[src/rtl/uart_tx_fifo.sv]
// Buffered UART transmitter: FIFO -> start/data/parity/stop/gap framing on TXD, first start bit one cycle after a push.
// wr_ready drops when the FIFO is full; writes while full are dropped and latch overflow.
module uart_tx_fifo #(
  parameter int CLKS_PER_BIT = 217,
  parameter int DATA_BITS    = 8,
  parameter int PARITY       = 0,
  parameter int STOP_BITS    = 1,
  parameter int GAP_BITS     = 0,
  parameter int FIFO_DEPTH   = 16
) (
  input  logic                          clk,
  input  logic                          resetn,
  input  logic [DATA_BITS-1:0]          wr_data,
  input  logic                          wr_valid,
  output logic                          wr_ready,
  output logic                          TXD,
  output logic                          busy,
  output logic [$clog2(FIFO_DEPTH):0]   level,
  output logic                          overflow
);

  localparam int AW = $clog2(FIFO_DEPTH);
  localparam int CW = $clog2(CLKS_PER_BIT);

  typedef enum logic [2:0] {
    S_IDLE, S_START, S_DATA, S_PARITY, S_STOP, S_GAP
  } state_t;

  logic [DATA_BITS-1:0] mem [FIFO_DEPTH];
  logic [AW-1:0]        wr_ptr, rd_ptr;
  logic                 push, pop, fifo_nonempty;
  logic [DATA_BITS-1:0] head;

  state_t               state, state_nxt;
  logic [CW-1:0]        baud_cnt, baud_nxt;
  logic [3:0]           bit_cnt, bit_nxt;
  logic [DATA_BITS-1:0] shift, shift_nxt;
  logic                 par_bit, par_nxt;
  logic                 txd_nxt, bit_end, frame_done;

  assign wr_ready      = (level != (AW+1)'(FIFO_DEPTH));
  assign push          = wr_valid & wr_ready;
  assign fifo_nonempty = (level != '0);
  assign head          = mem[rd_ptr];
  assign busy          = (state != S_IDLE) || fifo_nonempty;
  assign bit_end       = (baud_cnt == CW'(CLKS_PER_BIT-1));

  always_ff @(posedge clk) begin
    if (push) mem[wr_ptr] <= wr_data;
  end

  always_ff @(posedge clk or negedge resetn) begin
    if (!resetn) begin
      wr_ptr   <= '0;
      rd_ptr   <= '0;
      level    <= '0;
      overflow <= 1'b0;
    end else begin
      if (push) wr_ptr <= wr_ptr + 1'b1;
      if (pop)  rd_ptr <= rd_ptr + 1'b1;
      case ({push, pop})
        2'b10:   level <= level + 1'b1;
        2'b01:   level <= level - 1'b1;
        default: level <= level;
      endcase
      if (wr_valid && !wr_ready) overflow <= 1'b1;
    end
  end

  always_comb begin
    state_nxt  = state;
    baud_nxt   = bit_end ? '0 : baud_cnt + 1'b1;
    bit_nxt    = bit_cnt;
    shift_nxt  = shift;
    par_nxt    = par_bit;
    pop        = 1'b0;
    frame_done = 1'b0;
    case (state)
      S_IDLE: begin
        baud_nxt = '0;
        if (fifo_nonempty) begin
          pop       = 1'b1;
          state_nxt = S_START;
        end
      end
      S_START: if (bit_end) begin
        state_nxt = S_DATA;
        bit_nxt   = '0;
      end
      S_DATA: if (bit_end) begin
        shift_nxt = shift >> 1;
        if (bit_cnt == 4'(DATA_BITS-1)) begin
          bit_nxt   = '0;
          state_nxt = (PARITY != 0) ? S_PARITY : S_STOP;
        end else begin
          bit_nxt = bit_cnt + 1'b1;
        end
      end
      S_PARITY: if (bit_end) begin
        state_nxt = S_STOP;
        bit_nxt   = '0;
      end
      S_STOP: if (bit_end) begin
        if (bit_cnt == 4'(STOP_BITS-1)) begin
          bit_nxt = '0;
          if (GAP_BITS != 0) state_nxt = S_GAP;
          else               frame_done = 1'b1;
        end else begin
          bit_nxt = bit_cnt + 1'b1;
        end
      end
      S_GAP: if (bit_end) begin
        if (bit_cnt == 4'(GAP_BITS-1)) frame_done = 1'b1;
        else                           bit_nxt = bit_cnt + 1'b1;
      end
      default: state_nxt = S_IDLE;
    endcase
    // Back-to-back frames: the next word is popped on the last cycle of the frame.
    if (frame_done) begin
      bit_nxt = '0;
      if (fifo_nonempty) begin
        pop       = 1'b1;
        state_nxt = S_START;
      end else begin
        state_nxt = S_IDLE;
      end
    end
    if (pop) begin
      shift_nxt = head;
      par_nxt   = (^head) ^ (PARITY == 2);
    end
    case (state_nxt)
      S_START:  txd_nxt = 1'b0;
      S_DATA:   txd_nxt = shift_nxt[0];
      S_PARITY: txd_nxt = par_nxt;
      default:  txd_nxt = 1'b1;
    endcase
  end

  always_ff @(posedge clk or negedge resetn) begin
    if (!resetn) begin
      state    <= S_IDLE;
      baud_cnt <= '0;
      bit_cnt  <= '0;
      shift    <= '0;
      par_bit  <= 1'b0;
      TXD      <= 1'b1;
    end else begin
      state    <= state_nxt;
      baud_cnt <= baud_nxt;
      bit_cnt  <= bit_nxt;
      shift    <= shift_nxt;
      par_bit  <= par_nxt;
      TXD      <= txd_nxt;
    end
  end

endmodule
[config.mk]
export PLATFORM = ihp-sg13g2
export DESIGN_NAME = uart_tx_fifo
export DESIGN_NICKNAME = d
export VERILOG_FILES = /design/src/rtl/uart_tx_fifo.sv
export SDC_FILE = /design/constraint.sdc
export NUM_CORES = 1
export LEC_CHECK = 0
export BUFFER_PORTS_ARGS = -buffer_cell sg13g2_buf_2
export CAP_MARGIN = 20
export CORE_UTILIZATION = 50
export DETAILED_ROUTE_END_ITERATION = 8
export PLACE_DENSITY_LB_ADDON = 0.2
export SKIP_CTS_REPAIR_TIMING = 1
export SLEW_MARGIN = 20
export SYNTH_ARGS = -nofsm -noshare
export SYNTH_HDL_FRONTEND = slang
export SYNTH_SLANG_ARGS = --single-unit
[constraint.sdc]
create_clock -name clk -period 1.4 [get_ports clk]
set_input_delay 0 -clock clk [delete_from_list [all_inputs] [get_ports clk]]
set_output_delay 0 -clock clk [all_outputs]
set_load 0.1 [all_outputs]
==> run summary, run 1 <==
post-layout util -> 0.624
CTS H-Tree Depth -> 5
Ys Warns -> 1
Reg clk slew, reported paths -> 30 ps
CTS sink cnt -> 167
detailed placement HPWL -> 18,100 um
Critical-path top delay cell -> mux4_1
Slew Limit Fails -> 0
measured slew at the worst slew-check pin -> 270 ps
area share of xor/xnor cells in the synthesized design -> 0.0275
CTS tree -> built
HP Class -> primary input to register
Metal4 wire length -> 726 um
#FFs+latches synth -> 167
CP startpoint kind -> register
DRT iter0 DRCs -> 274
status -> finished, violations left
Clk pwr share -> 0.279
Die Wd -> 207 um
Metal2 Routed Length -> 13,600 um
Cell Area, Synth -> 0.0148 mm^2
routed wl Metal3 -> 11,000 um
endpoint arrival time on the critical path -> 1710 ps
Reg-to-Reg Start -> rd_ptr[0]
total gr overflow -> 0
Core Region -> 0.0291 mm^2
vias per cell -> 5.93
clk_skew -> 10.0 ps
Critical Path Max Stage Delay -> 280 ps
Hold Vio Cnt, Final -> 0
remaining routing DRC violations -> 0
Int Power -> 14,300 uW
switching share of power -> 0.201
Port Buf Inserts -> 19
Layout fillers -> 1,388
DR vias -> 5,200
max-fanout violation count -> 1
Cell Chain, Critical Path -> buf_4 > mux4_1 > mux4_1 > xnor2_1 > xnor2_1 > xnor2_1 > mux2_1
post-synth cell types -> 35
Seq/Total Area, Yosys -> 0.553
gr usage total -> 0.0816
drt pass-1 iters -> 4
CP Launch Point -> rd_ptr[0]
Compound-Gate Fraction of Synth Area -> 0.0244
ANT cells -> 0
Area after DPL -> 0.0162 mm^2
Worst Setup Slack, final -> -62.1 ps
crit path max fanout -> 7
WL/cell -> 28.9 um
CTS Buffer Depth -> 3
fin crit period -> 1460 ps
CTS root buffer -> buf_8
WS Path Type -> register to register
largest family of logic cells by synthesized area -> multiplexers
PD cells -> 986 mW/mm^2
final RePlAce weighted congestion -> 0.446
RSZ-0062 raised after global routing -> yes
Post-Syn Instances -> 601
Area Growth Syn to Fin -> 22.9%
min-delay src -> wr_data[0]
Seq pwr share -> 0.544
maximum vdd drop -> 33.5 mV
DIE AREA -> 0.0428 mm^2
CP dominant cell by count -> xnor2_1
antenna-violating nets left -> 0
Hold WS -> 203 ps
Post-Layout Inst Area -> 0.0182 mm^2
NetSw -> 3610 uW
share of layout cells above drive strength 1 -> 0.157
final net count -> 881
die height -> 207 um
mux share of post-synthesis cell area -> 0.259
Max Clk Rate -> 684 MHz
CP Capture Type -> register
Inserted Clock Buffers -> 49
Comb pwr share -> 0.177
cell row count -> 45
Worst slew margin -> 0.892
Synth Area per Inst -> 24.6 um^2
WP data required -> 1650 ps
max-cap viol count -> 0
global-route wire length before repair -> 39,400 um
ratio of final minimum period to clock period -> 1.04
static leakage -> 0.826 uW
I/O pins -> 20
tap cells -> 0
initial antenna violation count -> 0
simple-gate portion of the synthesized area -> 0.0757
largest net degree at the start of global routing -> 17
Main synth FF type -> dfrbpq_1
Worst-Skew Late Latency -> 380 ps
Initial Util -> 0.507
vias in the first global route -> 5,497
DRT Wirelength -> 25,400 um
violated checks -> fanout limit, setup timing
Setup violations, final -> 5
==> registers in the layout, indices dropped and copies added (netlist names) <==
name / flops
mem: 128
baud_cnt: 8
shift: 8
level: 5
bit_cnt: 4
rd_ptr: 4
wr_ptr: 4
state: 3
TXD: 1
overflow: 1
par_bit: 1
==> kinds of logic (layout without fill, tap and decap cells) <==
| group | Yosys count | count (layout) |
|---|---|---|
| muxes | 174 | 174 |
| buffers and inverters | 68 | 217 |
| xor gates and xnor gates | 28 | 28 |
| and+or+nand+nor | 128 | 128 |
| AOI/OAI and AO/OA | 35 | 35 |
| DFF | 167 | 167 |
| other | 1 | 128 |
==> final cells by class <==
| class | instances | area [um^2] | share of cell area |
|---|---|---|---|
| Sequential cell | 167 | 8190 | 0.451 |
| Inverter | 11 | 61.7 | 0.00339 |
| Timing Repair Buffer | 148 | 1650 | 0.0909 |
| Tie cell | 128 | 929 | 0.0511 |
| Clock inverter | 7 | 38.1 | 0.00210 |
| Multi-Input combinational cell | 365 | 5780 | 0.318 |
| Clock buffer | 51 | 1520 | 0.0835 |
==> power groups by stage <==
stage,Combinational (uW),Sequential [uW],Clock (uW)
after floorplan,2320,9820,0
after global placement,3060,9780,0
after detailed placement,3120,9810,0
after CTS,3160,9760,5050
after global routing,3440,9910,5280
final,3170,9750,5000
==> worst paths after layout <==
check	endpoint	cells past startpoint	slack [ps]
worst min-delay path	mem[4][0]	3	200
min in group asynchronous	level[0]	2	230
worst max-delay path	par_bit	7	-60
max in group asynchronous	baud_cnt[7]	4	720
worst min register to register	overflow	1	280
worst max register to register	par_bit	7	-60
==> cell usage after synthesis (11+ instances only) <==
cell	number	area share
dfrbpq_1	167	0.55
mux2_1	140	0.17
nand2_1	36	0.018
mux4_1	34	0.088
nor2_1	24	0.012
buf_1	23	0.011
xnor2_1	20	0.020
buf_8	18	0.029
nand3_1	17	0.010
a22oi_1	13	0.0095
o21ai_1	13	0.0080
inv_1	11	0.0040
==> critical path: cells and delay by family, from the launching register on <==
kind,cells,cell delay (ps)
buffers and inverters,1,170
muxes,3,630
xor gates and xnor gates,3,320
DFF,1,210
==> placed cells by master (no fill, tap or decap), types with 13 or more instances in the layout <==
| cell type | count |
|---|---|
| buf_8 | 49 |
| dfrbpq_1 | 160 |
| buf_1 | 80 |
| nand2_1 | 32 |
| mux4_1 | 34 |
| nor2_1 | 22 |
| nand3_1 | 17 |
| tiehi | 128 |
| mux2_1 | 140 |
| o21ai_1 | 13 |
| buf_2 | 34 |
| inv_1 | 17 |
| a22oi_1 | 13 |
| xnor2_1 | 20 |
| buf_16 | 19 |
==> through the flow <==
step / setup TNS [ps] / instances / setup WS [ps] / power (uW)
after floorplan: -35240 / 728 / -304 / 12100
after global placement: -102 / 794 / -102 / 12800
after detailed placement: -161 / 794 / -113 / 12900
after CTS: -324 / 852 / -123 / 18000
after global routing: -1070 / 877 / -174 / 18600
final: -154 / 877 / -62.1 / 17900
==> per-layer routing <==
metal   share of wire  GRT usage
Metal5              0          0
Metal4          0.029    0.00198
Metal3           0.43      0.128
Metal2           0.54      0.204
No activity file was read; power rests on OpenSTA's default activity.
==> run 2, diff against run 1 <==
RECOVER_POWER = 25   (was unset)
==> run 2 against run 1 <==
Net effect:
- the flow still finishes with violations (fanout limit, setup timing)
- hold slack worse by 1.5 ps
- clock skew up 1.2 ps
- core utilization down 0.12 points
- final cell count unchanged
- global-route usage unchanged
- worst setup slack about the same
- first-iteration DRC count down 5.1%
- wire length about the same
- total power down 0.11%
- largest cell class unchanged
- largest power group unchanged
- highest routed layer unchanged
==> run summary, run 2 (synthesized netlist as in run 1, its figures left out) <==
DRT iter0 DRCs -> 260
switching share of power -> 0.201
endpoint arrival time on the critical path -> 1710 ps
violated checks -> fanout limit, setup timing
CTS tree -> built
Metal4 wire length -> 853 um
commonest non-fill, non-tap cell in the layout -> dfrbpq_1
Worst-Skew Late Latency -> 380 ps
vias in the first global route -> 5,497
RSZ-0062 raised after global routing -> yes
HP Class -> primary input to register
max-cap viol count -> 0
drt pass-1 iters -> 4
largest net degree at the start of global routing -> 17
CP startpoint kind -> register
ratio of final minimum period to clock period -> 1.04
max-fanout violation count -> 1
Hold Vio Cnt, Final -> 0
WS Path Type -> register to register
routed wl Metal3 -> 11,000 um
final net count -> 881
Comb pwr share -> 0.176
Die Wd -> 207 um
gr usage total -> 0.0816
Int Power -> 14,300 uW
Setup violations, final -> 5
Tot Pwr -> 17,900 uW
Cell Chain, Critical Path -> buf_4 > mux4_1 > mux4_1 > xnor2_1 > xnor2_1 > xnor2_1 > mux2_1
share of layout cells above drive strength 1 -> 0.144
Critical-path top delay cell -> mux4_1
Metal2 Routed Length -> 13,500 um
post-layout util -> 0.622
vias per cell -> 5.96
total gr overflow -> 0
Area Growth Syn to Fin -> 22.7%
Slew Limit Fails -> 0
WP data required -> 1650 ps
WL/cell -> 28.9 um
cell row count -> 45
initial antenna violation count -> 0
Reg-to-Reg Start -> rd_ptr[0]
Core Region -> 0.0291 mm^2
DRT Wirelength -> 25,400 um
Reg clk slew, reported paths -> 30 ps
Seq pwr share -> 0.544
global-route wire length before repair -> 39,400 um
antenna-violating nets left -> 0
CP dominant cell by count -> xnor2_1
min-delay src -> wr_data[4]
DIE AREA -> 0.0428 mm^2
status -> finished, violations left
final RePlAce weighted congestion -> 0.446
CTS Buffer Depth -> 3
CP Capture Type -> register
Critical Path Max Stage Delay -> 280 ps
die height -> 207 um
clk_skew -> 11.3 ps
Inserted Clock Buffers -> 49
Top Registers -> mem (128), baud_cnt (8), shift (8)
tap cells -> 0
hold path depth -> 3
Clk pwr share -> 0.280
static leakage -> 0.826 uW
NetSw -> 3610 uW
CTS H-Tree Depth -> 5
max reg flops -> 128
crit path max fanout -> 7
Initial Util -> 0.507
DR vias -> 5,223
Port Buf Inserts -> 19
max layer used -> Metal4
CTS sink cnt -> 167
commonest non-fill, non-tap cells in the layout -> 161 x dfrbpq_1, 140 x mux2_1, 128 x tiehi
Hold WS -> 201 ps
Worst Setup Slack, final -> -61.8 ps
Max Clk Rate -> 684 MHz
detailed placement HPWL -> 18,100 um
fin crit period -> 1460 ps
largest register by flop count -> mem
r2r setup slk -> -60 ps
Worst slew margin -> 0.828
ANT cells -> 0
PD cells -> 987 mW/mm^2
maximum vdd drop -> 33.6 mV
remaining routing DRC violations -> 0
measured slew at the worst slew-check pin -> 430 ps
cells on worst reg2reg path -> 7
I/O pins -> 20
CP Launch Point -> rd_ptr[0]
CTS root buffer -> buf_8
run 2: worst max-delay path, delay by kind of cell, from the launching register on:
kind / cells / cell delay (ps)
XOR/XNOR: 3 / 320
buffers and inverters: 1 / 170
multiplexers: 3 / 630
flip-flops: 1 / 210
run 2: routing by layer:
| layer | track usage | vias up |
|---|---|---|
| Metal5 | 0 | - |
| Metal4 | 0.00198 | 0 |
| Metal3 | 0.128 | 98 |
| Metal2 | 0.204 | 2400 |
| Metal1 | - | 2725 |
run 2: power groups by stage:
stage	registers (uW)	logic, uW	clock network (uW)
floorplan	9820	2320	0
global placement	9780	3060	0
detailed placement	9810	3120	0
CTS	9760	3160	5050
global route	9890	3420	5280
finish	9740	3150	5010
run 2: layout make-up:
| class | count | area (um^2) |
|---|---|---|
| Clock buffer | 51 | 1520 |
| Clock inverter | 7 | 38.1 |
| Fill cell | 1394 | 11000 |
| Inverter | 11 | 61.7 |
| Multi-Input combinational cell | 365 | 5770 |
| Sequential cell | 167 | 8190 |
| Tie cell | 128 | 929 |
| Timing Repair Buffer | 148 | 1640 |
run 2: per-stage QoR:
step | worst slack [ps] | area, um^2 | instances | setup TNS, ps
after floorplan | -304 | 15800 | 728 | -35240
after global placement | -102 | 16200 | 794 | -102
after detailed placement | -113 | 16200 | 794 | -161
after CTS | -123 | 17800 | 852 | -324
after global routing | -174 | 18100 | 877 | -3780
final | -61.8 | 18100 | 877 | -186
run 2: final timing paths:
path	to
setup / recovery	par_bit
setup reg to reg	par_bit
max in group asynchronous	baud_cnt[7]
hold / removal	mem[1][4]
hold reg to reg	overflow
min in group asynchronous	level[0]
==> run 3, diff against run 2 <==
REMOVE_ABC_BUFFERS = 1   (was unset)
==> run 3 against run 2 <==
Net effect:
- the flow still finishes with violations (fanout limit, setup timing)
- worst setup slack gained 36 ps
- non-clock buffer count shrank 3
- highest routed layer is now Metal5
- wire length shrank 0.80%
- die area is the same
- design area shrank 0.65%
==> run summary, run 3 (synthesized netlist as in run 1, its figures left out) <==
Post-Layout Inst Area -> 0.0180 mm^2
Die Wd -> 207 um
vias per cell -> 6.03
CTS H-Tree Depth -> 5
max-fanout violation count -> 1
Layout fillers -> 1,366
endpoint arrival time on the critical path -> 1680 ps
WP data required -> 1660 ps
share of layout cells above drive strength 1 -> 0.144
Critical-path top delay cell -> mux4_1
CTS Buffer Depth -> 3
max reg flops -> 128
Worst Setup Slack, final -> -25.6 ps
violated checks -> fanout limit, setup timing
DRT iter0 DRCs -> 242
Top Registers -> mem (128), baud_cnt (8), shift (8)
WS Path Type -> register to register
Core Region -> 0.0291 mm^2
vias in the first global route -> 5,519
HP Class -> primary input to register
DR vias -> 5,260
drt pass-1 iters -> 4
ANT cells -> 0
RSZ-0062 raised after global routing -> yes
cell row count -> 45
I/O pins -> 20
WL/cell -> 28.8 um
CP dominant cell by count -> xnor2_1
gr usage total -> 0.0810
Reg clk slew, reported paths -> 30 ps
DRT Wirelength -> 25,200 um
total gr overflow -> 0
fin crit period -> 1430 ps
CP Capture Type -> register
CP startpoint kind -> register
antenna-violating nets left -> 0
Metal2 Routed Length -> 13,900 um
DIE AREA -> 0.0428 mm^2
CTS sink cnt -> 167
maximum vdd drop -> 14.4 mV
Max Clk Rate -> 701 MHz
max-cap viol count -> 0
detailed placement HPWL -> 18,000 um
largest net degree at the start of global routing -> 17
measured slew at the worst slew-check pin -> 291 ps
static leakage -> 0.837 uW
Port Buf Inserts -> 19
crit path max fanout -> 6
tap cells -> 0
Inserted Clock Buffers -> 49
Hold Vio Cnt, Final -> 0
Metal4 wire length -> 695 um
Critical Path Max Stage Delay -> 230 ps
routed wl Metal3 -> 10,600 um
commonest non-fill, non-tap cells in the layout -> 164 x dfrbpq_1, 140 x mux2_1, 128 x tiehi
final net count -> 878
global-route wire length before repair -> 38,700 um
Cell Chain, Critical Path -> buf_8 > buf_8 > mux4_1 > mux4_1 > xnor2_1 > xnor2_1 > xnor2_1 > mux2_1
Slew Limit Fails -> 0
final RePlAce weighted congestion -> 0.448
Worst-Skew Late Latency -> 370 ps
clk_skew -> 4.65 ps
Worst slew margin -> 0.884
CTS root buffer -> buf_8
Setup violations, final -> 7
CTS tree -> built
die height -> 207 um
Area Growth Syn to Fin -> 21.9%
status -> finished, violations left
initial antenna violation count -> 0
remaining routing DRC violations -> 0
ratio of final minimum period to clock period -> 1.02
Setup TNS Final -> -119 ps
commonest non-fill, non-tap cell in the layout -> dfrbpq_1
Area after DPL -> 0.0161 mm^2
largest register by flop count -> mem
post-layout util -> 0.618
Initial Util -> 0.507
PD cells -> 994 mW/mm^2
pre-CTS setup slack -> -109 ps
[run 3: cell types whose count changed in the layout (fill, tap and decap cells not counted), sizes merged]
cell / change
buf: -5
[run 3: path summary, 6_finish.rpt]
path                                 start         to  slack, ps  depth (start not counted)
worst max register to register   rd_ptr[1]    par_bit        -30                          8
min in group asynchronous           resetn   shift[0]        270                          2
worst max-delay path             rd_ptr[1]    par_bit        -30                          8
worst min register to register    shift[5]   shift[5]        290                          2
worst min-delay path            wr_data[6]  mem[0][6]        200                          3
max in group asynchronous           resetn   level[2]        700                          4
[run 3: routing by layer]
metal | track usage | share of wire | up-vias
Metal5 | 0 | 0.00044 | -
Metal1 | - | - | 2714
Metal4 | 0.00364 | 0.028 | 4
Metal3 | 0.123 | 0.42 | 98
Metal2 | 0.206 | 0.55 | 2444
[run 3: per-stage QoR]
stage	total power [uW]	std cells	hold WS [ps]
6_report	17900	872	198
4_1_cts	18000	850	-186
2_1_floorplan	12000	671	97.0
3_5_place_dp	12900	794	206
5_1_grt	18600	872	186
3_3_place_gp	12900	794	201
[run 3: worst max-delay path, delay by kind of cell, from the launching register on]
family,cells,cell delay [ps]
DFF,1,210
muxes,3,570
xor gates and xnor gates,3,350
buffers and inverters,2,160
[run 3: report_power, final]
part,internal (uW),switching [uW]
clock network,3400,1570
logic,1860,1330
registers,9040,730
[run 3: cell type report]
cell class	count	area [um^2]	share of cell area
clock buffers	49	1500	0.0834
clock inverters	7	38.1	0.00211
inverters	11	61.7	0.00342
multi-input cells	365	5760	0.320
flip-flops and latches	167	8190	0.454
tie cells	128	929	0.0515
repair buffers	145	1550	0.0858
